$ cat src/rtl/noc_pkg.sv
// Flit field positions and a width helper shared by the router and its FIFOs.
package noc_pkg;

    localparam int unsigned VALID_BIT = 0;
    localparam int unsigned DEST_LSB  = 1;

    // Ceiling log2. The result is never below 1, so a one-port-index field still has a bit.
    function automatic int unsigned clog2(input int unsigned n);
        int unsigned w;
        w = 1;
        while ((32'd1 << w) < n) begin
            w++;
        end
        return w;
    endfunction

endpackage

$ cat src/rtl/noc_fifo.sv
// Per-port input FIFO. Full and almost-full come only from the registered count.
module noc_fifo
    import noc_pkg::*;
#(
    parameter int unsigned DATA_W     = 16,
    parameter int unsigned FIFO_DEPTH = 4,
    parameter int unsigned AF_LEVEL   = 1
) (
    input  logic              clk,
    input  logic              reset,
    input  logic              push,
    input  logic [DATA_W-1:0] wdata,
    input  logic              pop,
    output logic [DATA_W-1:0] head,
    output logic              empty,
    output logic              full,
    output logic              almost_full
);

    localparam int unsigned PTR_W = clog2(FIFO_DEPTH);
    localparam int unsigned CNT_W = clog2(FIFO_DEPTH + 1);

    logic [DATA_W-1:0] mem_q [FIFO_DEPTH];
    logic [PTR_W-1:0]  wr_ptr_q, rd_ptr_q;
    logic [CNT_W-1:0]  count_q;
    logic              do_push, do_pop;

    assign full        = (count_q == CNT_W'(FIFO_DEPTH));
    assign empty       = (count_q == '0);
    assign almost_full = ((32'(count_q) + AF_LEVEL) >= FIFO_DEPTH);
    // A pop in the same cycle never makes room for a write to a full FIFO.
    assign do_push     = push && !full;
    assign do_pop      = pop && !empty;
    assign head        = mem_q[rd_ptr_q];

    // Pointer and occupancy bookkeeping; pointers wrap naturally (depth is a power of two).
    always_ff @(posedge clk) begin
        if (reset) begin
            wr_ptr_q <= '0;
            rd_ptr_q <= '0;
            count_q  <= '0;
        end else begin
            if (do_push) begin
                wr_ptr_q <= wr_ptr_q + PTR_W'(1);
            end
            if (do_pop) begin
                rd_ptr_q <= rd_ptr_q + PTR_W'(1);
            end
            case ({do_push, do_pop})
                2'b10:   count_q <= count_q + CNT_W'(1);
                2'b01:   count_q <= count_q - CNT_W'(1);
                default: count_q <= count_q;
            endcase
        end
    end

    // Storage array; contents need no reset because the count gates visibility.
    always_ff @(posedge clk) begin
        if (do_push) begin
            mem_q[wr_ptr_q] <= wdata;
        end
    end

endmodule

$ cat src/rtl/noc_router_rr.sv
// Input-queued crossbar router with a round-robin arbiter and a register per output.
module noc_router_rr
    import noc_pkg::*;
#(
    parameter int unsigned NUM_PORTS  = 3,
    parameter int unsigned DATA_W     = 16,
    parameter int unsigned FIFO_DEPTH = 4,
    parameter int unsigned AF_LEVEL   = 1
) (
    input  logic                          clk,
    input  logic                          reset,
    input  logic [NUM_PORTS-1:0]          in_valid,
    input  logic [NUM_PORTS*DATA_W-1:0]   in_data,
    output logic [NUM_PORTS-1:0]          in_full,
    output logic [NUM_PORTS-1:0]          in_almost_full,
    output logic [NUM_PORTS-1:0]          out_valid,
    output logic [NUM_PORTS*DATA_W-1:0]   out_data,
    input  logic [NUM_PORTS-1:0]          out_ready,
    output logic [NUM_PORTS-1:0]          bad_dest
);

    localparam int unsigned DEST_W = clog2(NUM_PORTS);

    logic [DATA_W-1:0]              head      [NUM_PORTS];
    logic [DEST_W-1:0]              head_dest [NUM_PORTS];
    logic [NUM_PORTS-1:0]           req       [NUM_PORTS];  // req[input][output]
    logic [NUM_PORTS-1:0]           empty, pop, discard, bad_d, bad_q;
    logic [NUM_PORTS-1:0]           out_valid_d, out_valid_q;
    logic [NUM_PORTS-1:0][DATA_W-1:0] out_data_d, out_data_q;
    logic [DEST_W-1:0]              rr_d [NUM_PORTS];
    logic [DEST_W-1:0]              rr_q [NUM_PORTS];

    for (genvar p = 0; p < NUM_PORTS; p++) begin : g_port
        noc_fifo #(
            .DATA_W    (DATA_W),
            .FIFO_DEPTH(FIFO_DEPTH),
            .AF_LEVEL  (AF_LEVEL)
        ) u_fifo (
            .clk        (clk),
            .reset      (reset),
            .push       (in_valid[p]),
            .wdata      (in_data[p*DATA_W +: DATA_W]),
            .pop        (pop[p]),
            .head       (head[p]),
            .empty      (empty[p]),
            .full       (in_full[p]),
            .almost_full(in_almost_full[p])
        );
        assign head_dest[p] = head[p][DEST_LSB +: DEST_W];
    end

    // Sort each head into a routing request, a silent drop, or a bad-destination drop.
    always_comb begin
        discard = '0;
        bad_d   = '0;
        for (int unsigned i = 0; i < NUM_PORTS; i++) begin
            req[i] = '0;
            if (!empty[i]) begin
                if (!head[i][VALID_BIT]) begin
                    discard[i] = 1'b1;
                end else if (32'(head_dest[i]) >= NUM_PORTS) begin
                    discard[i] = 1'b1;
                    bad_d[i]   = 1'b1;
                end else begin
                    for (int unsigned o = 0; o < NUM_PORTS; o++) begin
                        req[i][o] = (32'(head_dest[i]) == o);
                    end
                end
            end
        end
    end

    // Per-output round-robin grant, pop selection and output register next state.
    always_comb begin
        logic              found;
        logic [DEST_W-1:0] cand;
        logic [DEST_W-1:0] win;
        found       = 1'b0;
        cand        = '0;
        win         = '0;
        pop         = discard;
        out_valid_d = out_valid_q;
        out_data_d  = out_data_q;
        for (int unsigned o = 0; o < NUM_PORTS; o++) begin
            rr_d[o] = rr_q[o];
            if (!out_valid_q[o] || out_ready[o]) begin
                out_valid_d[o] = 1'b0;
                found          = 1'b0;
                win            = '0;
                for (int unsigned k = 0; k < NUM_PORTS; k++) begin
                    cand = DEST_W'((32'(rr_q[o]) + k) % NUM_PORTS);
                    if (!found && req[cand][o]) begin
                        found = 1'b1;
                        win   = cand;
                    end
                end
                // Each input requests a single output, so at most one pop per FIFO.
                if (found) begin
                    pop[win]       = 1'b1;
                    out_valid_d[o] = 1'b1;
                    out_data_d[o]  = head[win];
                    rr_d[o]        = DEST_W'((32'(win) + 1) % NUM_PORTS);
                end
            end
        end
    end

    // Output registers, arbiter pointers and the bad-destination pulse.
    always_ff @(posedge clk) begin
        if (reset) begin
            out_valid_q <= '0;
            out_data_q  <= '0;
            bad_q       <= '0;
            for (int unsigned o = 0; o < NUM_PORTS; o++) begin
                rr_q[o] <= '0;
            end
        end else begin
            out_valid_q <= out_valid_d;
            out_data_q  <= out_data_d;
            bad_q       <= bad_d;
            for (int unsigned o = 0; o < NUM_PORTS; o++) begin
                rr_q[o] <= rr_d[o];
            end
        end
    end

    assign out_valid = out_valid_q;
    assign out_data  = out_data_q;
    assign bad_dest  = bad_q;

endmodule

$ cat config.mk
export PLATFORM = ihp-sg13g2
export DESIGN_NAME = noc_router_rr
export DESIGN_NICKNAME = d
export VERILOG_FILES = /design/src/rtl/noc_pkg.sv /design/src/rtl/noc_fifo.sv /design/src/rtl/noc_router_rr.sv
export SDC_FILE = /design/constraint.sdc
export NUM_CORES = 1
export LEC_CHECK = 0
export BUFFER_PORTS_ARGS = -buffer_cell sg13g2_buf_2
export CORE_MARGIN = 22
export CORE_UTILIZATION = 35
export DETAILED_ROUTE_END_ITERATION = 10
export GPL_TIMING_DRIVEN = 0
export PLACE_DENSITY = 0.57
export SETUP_SLACK_MARGIN = 0.02
export SYNTH_ARGS = -nofsm -noshare
export SYNTH_HDL_FRONTEND = slang
export SYNTH_SLANG_ARGS = --single-unit
$ cat constraint.sdc
create_clock -name clk -period 2 [get_ports clk]
set_input_delay 0.2 -clock clk [delete_from_list [all_inputs] [get_ports clk]]
set_output_delay 0.2 -clock clk [all_outputs]
set_load 0.02 [all_outputs]
## Word level (Yosys, flattened, before mapping)

Memories as Yosys holds them, arrays and structs flattened. A register that Yosys moved wholly into a read port is not among the register bits.
Index checks and enable logic that the tools add are counted.

| operators by class | value |
|---|---|
| equality and inequality tests | 15 |
| add/sub/neg operators | 24 |
| order comparisons | 24 |
| bitwise logic cells | 21 |
| reduce and logical (&&, ||, !) cells | 48 |
| divide/modulo/power cells | 12 |
| mux-type cells | 126 |

Operators with widths:

| cell | count |
|---|---|
| 32-bit by 2-bit remainder unit with 32-bit output (second input constant) | 9 |
| 16-bit binary-select mux with 2-bit select | 3 |
| 32-bit by 3-bit >= comparator with 1-bit output (second input constant) | 3 |
| 2-bit by 2-bit remainder unit with 32-bit output (second input constant) | 3 |
| 16-bit two-way mux | 6 |
| 2-bit two-way mux | 33 |
| 3-bit two-way mux | 21 |
| 3-bit binary-select mux with 2-bit select | 9 |
| 1-bit two-way mux | 48 |
| 3-bit >= comparator (second input constant) | 12 |
| 2-bit inverter with 3-bit output | 12 |
| 2-bit by 1-bit adder with 3-bit output (second input constant) | 6 |
| 3-bit case mux with 2 select lines | 3 |
| 1-bit logical AND | 15 |
| 1-bit logical NOT | 15 |
| 2-bit by 1-bit adder with 2-bit output (second input constant) | 6 |
| 3-bit by 1-bit adder with 4-bit output (second input constant) | 3 |
| 2-bit by 1-bit == test with 1-bit output (second input constant) | 6 |
| 2-bit == test (second input constant) | 6 |
| 2-bit by 2-bit adder with 3-bit output (second input constant) | 3 |
| 3-bit by 1-bit adder with 3-bit output (second input constant) | 3 |
| 3-bit == test (second input constant) | 3 |
| 3-bit logical NOT | 3 |
| 2-bit by 3-bit less-than comparator with 1-bit output (second input constant) | 3 |
| 12 further kinds | 36 |

| storage, ports and cells | value |
|---|---|
| bits of input ports | 56 |
| memories | 4 |
| output and inout bits | 60 |
| RAM bits | 198 |
| register bits after elaboration | 75 |

Memories:

| name | words | width | rd ports | clocked after memory_dff | write ports | line | source |
|---|---|---|---|---|---|---|---|
| g_port[0].u_fifo.mem_q | 4 | 16 | 1 | 1 | 1 | noc_fifo.sv:23 | `logic [DATA_W-1:0] mem_q [FIFO_DEPTH];` |
| g_port[1].u_fifo.mem_q | 4 | 16 | 1 | 1 | 1 | noc_fifo.sv:23 |  |
| g_port[2].u_fifo.mem_q | 4 | 16 | 1 | 1 | 1 | noc_fifo.sv:23 |  |
| rr_q | 3 | 2 | 3 | 0 | 3 | noc_router_rr.sv:31 | `logic [DEST_W-1:0] rr_q [NUM_PORTS];` |

## Depth between registers and ports, before layout

| logic depth | value |
|---|---|
| depth after elaboration | 33 |
| depth in mapped cells | 12 |

## Hierarchy

From an unflattened synthesis, not the netlist that was laid out.

| unflattened totals | value |
|---|---|
| cell total of the unflattened synthesis | 1072 |
| area total of the unflattened synthesis | 24584.6 µm² |

Modules (own cells, without submodules):

| module | area an instance (µm²) | instances | sequential area each (µm²) | cells each |
|---|---|---|---|---|
| noc_fifo | 6011.1 | 3 | 3576.2 | 210 |
| noc_router_rr | 6551.3 | 1 | 2939.3 | 442 |

## Worst setup path after synthesis

No wires, ideal clock.

| path | value |
|---|---|
| path kind | register to register |
| start point | register with a tool-made name |
| end point | register g_port[0].u_fifo.count_q[2] |
| arrival time | 1.694 ns |
| setup slack | 0.187 ns |
| clock period less this slack | 1.813 ns |
| library setup time | 0.119 ns |
| required time | 1.881 ns |
| cell stages (with the launch flop) | 12 |
| cell sequence | dfrbpq_1 > buf_8 > mux4_1 > or2_1 > buf_2 > nor4_2 > nor3_2 > nor3_1 > or4_1 > buf_4 > mux2_1 > a21o_1 |

RTL lines:

| what | line | source |
|---|---|---|
| end signal, assigned | noc_fifo.sv:50 | `2'b10: count_q <= count_q + CNT_W'(1);` |
| end signal, assigned | noc_fifo.sv:51 | `2'b01: count_q <= count_q - CNT_W'(1);` |
| end signal, assigned | noc_fifo.sv:52 | `default: count_q <= count_q;` |
| end, declared | noc_fifo.sv:25 | `logic [CNT_W-1:0] count_q;` |

==> results.txt <==
Setup slack on the critical path of the routed design comes to -0.02254 ns. In the finished design, the share of the clock period the worst path needs comes to 1.011. Data on the critical path is required at its endpoint by about 2.2 ns. The leakage power came out at 2581 nW. TritonCTS built the clock tree. Relative to the synthesized area, the layout overhead comes to 26.21%. The worst hold path depth came out at 2. In this run, distinct cell masters in the synthesized netlist total 34. The cell area after synthesis is 24570 um^2. The wire length of the first global-routing pass came out at around 75 mm. In this run the remaining antenna-violating nets after routing total 0. The synthesized design contains 279 register bits. By startpoint and endpoint, the worst setup path is classified as reg2reg. The slowest stage of the critical path belongs to the cell mux4_1. The largest clock skew in the final design came out at 0.02175 ns. The number of synthesis warnings came out at 2. The transition at the pin with the smallest max-transition slack is 0.4433 ns.

In this run the horizontal extent of the chip is 309.0 um. The worst vdd rail ir drop came out at 17.68 mV. The total via count after detailed routing came out at 9160. The H-tree depth came out at 3.

The run finished, with violations left. The initial antenna violation count is 0. The final reports fail on negative setup slack. The startpoint type of the worst setup path is a flop.

The number of antenna diodes came out at 0. The clock buffer count from CTS came out at 44. The via count of the first global-routing pass is 9962.

For this block, the routed nets add up to a little over 50 mm of wire. The area share of the largest cell type after synthesis is 0.5562. The max-fanout violation count is 0.

The share of the Yosys chip area taken by registers is 0.5562. Setup violations remaining at the end of the flow were counted as 9. In this run the tightest slew margin relative to its limit is 0.8232. The standard-cell row count came out at 69. The effective utilization at floorplan is 0.3562. The type of the most critical hold path is in2reg.

At the end of routability-driven placement, the weighted congestion stood at 0.4964. The height of the chip came out at 309.0 um. The number of top-level pins came out at 116. Clock-pin slew was measured on the worst setup and hold paths at 0.03 ns. The internal reg-to-reg setup slack came out at -0.02 ns.

The final number of hold-violating endpoints is 0. For this run the aggregate overflow at the end of global routing stands at 0. In this run the critical register-to-register path is captured at g_port[0].u_fifo.count_q[2]$_SDFFE_PP0P_.

The number of remaining DRC errors came out at 0. The overall track demand over capacity in global routing is 0.07037. The placeable core region is 68980 um^2. The length of the first detailed-routing pass in iterations came out at 4.

The detailed-route wire length per cell is 31.76 um. The vias per cell is 5.668. The instance count of the mapped netlist is ~1100. The highest clock rate came out at 0.4944 GHz. The commonest cells after synthesis are dfrbpq_1 (279), mux2_1 (249), nand2_1 (81). Entering global routing, the biggest net connects 9 pins. For the finished layout, the period the worst path requires is roughly 2.0 ns. The number of input and output port buffers inserted came out at 112.

The instance area at placement is 27960 um^2. The share of the core filled with cells is 0.4496. The design received a total of 0 well taps at floorplan. The final instance area came out at 31020 um^2. At the worst endpoint, the arrival time is 2.21 ns.

In this run the most critical hold path is launched from in_data[19]. The cell that appears most often on the critical path is buf_8. The most common cell in the synthesized netlist is dfrbpq_1. The worst setup path is captured at a flop. The power density relative to cell area is 784.5 nW/um^2. In the post-synthesis netlist, the biggest area contributors are dfrbpq_1 (56%), mux2_1 (18%), mux4_1 (8.1%).

The number of cells on the worst reg-to-reg path is 12. The max capacitance violation total is 0. On the worst path, the slowest cell contributes a delay of around 0.3 ns. Detailed placement ended at an HPWL of a little under 40 mm. A synthesized cell averages 22.82 um^2. The end point of the worst hold path is g_port[1].u_fifo.mem_q[1][3]$_DFFE_PP_. dfrbpq_1 takes more of the synthesized area than any other cell. Of the cells placed in the final design, the portion with a size suffix greater than 1 is 0.1745. The clock drives ~280 sinks. The die covers between 90000 and 100000 um^2. The signal on the critical path passes through buf_8 -> mux4_1 -> nand3b_1 -> buf_4 -> or2_1 -> buf_1 -> and3_2 -> nor4_2 -> or4_1 -> buf_8 -> mux2_1 -> a21o_1. The max-slew violation count is 0.

Among all flip-flop cells after synthesis, the most frequent one is dfrbpq_1. In this run the clock root is driven by a buf_8. The clock tree buffer depth came out at 3. The total negative setup slack is -0.1136 ns.

Setup repair after global routing could not meet its margin everywhere. The number of nets at the end of the flow is 1668. The tightest hold path in the finished design has a slack of 0.09692 ns. After the first detailed-routing iteration, the DRC count stood at a little under 400.

The hold buffer count at CTS is 0. The highest fanout seen on the critical path came out at 5. The source-to-sink clock delay at the later pin of the worst-skew pair came out at 0.32 ns.
worst max-delay path: cells and delay by family, from the launching register on:
kind / cells / cell delay [ns]
AND/OR/NAND/NOR: 5 / 0.80
multiplexers: 2 / 0.45
buffers and inverters: 4 / 0.36
flip-flops: 1 / 0.19
AO/OA/AOI/OAI: 1 / 0.11
timing repair:
| action | CTS | global route |
|---|---|---|
| pin swaps | 20 | 23 |
| setup buffers | 32 | 29 |
| resized for setup | 58 | 71 |
| setup endpoints to repair | 105 | 134 |
final cells by class:
cell class / count / area, um^2
timing repair buffer: 220 / 2179
clock inverter: 1 / 5.443
clock buffer: 49 / 2027
tie: 279 / 2025
buffer: 77 / 729.4
sequential: 279 / 13670
multi-input combinational: 689 / 10260
inverter: 22 / 121.6
fill: 3957 / 37970
sequential cells by signal (all words and copies together), names as in the netlist, named ones only:
name and cells:
g_port.u_fifo.rd_ptr_q 6, bad_dest 3, rr_q 6, out_data 48
g_port.u_fifo.wr_ptr_q 6, g_port.u_fifo.mem_q 192, g_port.u_fifo.count_q 9, out_valid 3
where the power goes:
part / internal [mW] / switching, mW
clock: 3.23 / 1.69
combinational: 4.35 / 3.71
sequential: 10.5 / 0.810
total: 18.1 / 6.21
cells in the final DEF (no fill, tap or decap), types with 5 or more instances in the layout:
cell type	n
nor4_2	9
buf_4	13
xnor2_1	10
and3_1	5
tiehi	279
buf_2	153
nand2b_1	13
a21oi_1	47
buf_8	30
nand2_2	9
mux4_1	52
nand3_1	6
inv_1	22
buf_1	109
mux2_1	249
nor2_1	38
nor3_1	13
nor3_2	13
o21ai_1	46
buf_16	41
or2_1	5
a221oi_1	5
a21o_1	5
nand2_1	73
nand3b_1	6
and2_1	14
nor2b_1	45
dfrbpq_1	278
metal layers:
| layer | GRT usage | share of wire | up-vias | routed length [um] |
|---|---|---|---|---|
| Metal2 | 0.1683 | 0.52 | 4127 | 26830 |
| Metal1 | - | - | 4897 | - |
| Metal4 | 0.0004070 | 0.021 | 0 | 1063 |
| Metal3 | 0.1178 | 0.46 | 136 | 23430 |
| Metal5 | 0 | 0 | - | 0 |
metrics by stage:
step / std cells / worst slack (ns) / total power [mW]
6_report: 1616 / -0.02254 / 24.33
5_1_grt: 1616 / -0.1252 / 25.46
4_1_cts: 1593 / -0.02099 / 23.96
3_5_place_dp: 1515 / -0.6401 / 18.58
3_3_place_gp: 1467 / -0.3665 / 18.34
2_1_floorplan: 1355 / 0.1874 / 16.33
kinds of logic (layout without fill, tap and decap cells):
family / after synthesis / in the layout / synth area share
xor+xnor: 11 / 11 / 0.006497
compound gates: 109 / 109 / 0.04237
simple gates: 268 / 268 / 0.09657
flops: 279 / 279 / 0.5562
mux: 301 / 301 / 0.2645
other cells: 1 / 279 / 0.0002953
buf+inv: 108 / 369 / 0.03359
worst max-delay path by stage:
stage	to	slack [ns]	start	cells after the start
after detailed placement	out_data[22]$_SDFFE_PP0P_	-0.64	flop	13
after CTS	g_port[0].u_fifo.rd_ptr_q[0]$_SDFFE_PP0P_	-0.02	flop	13
after global placement	out_data[22]$_SDFFE_PP0P_	-0.37	flop	11
final	g_port[0].u_fifo.count_q[2]$_SDFFE_PP0P_	-0.02	flop	12
after global routing	flop	-0.13	flop	13
after floorplan	g_port[0].u_fifo.count_q[2]$_SDFFE_PP0P_	0.19	flop	11
No activity file was read; power rests on OpenSTA's default activity.
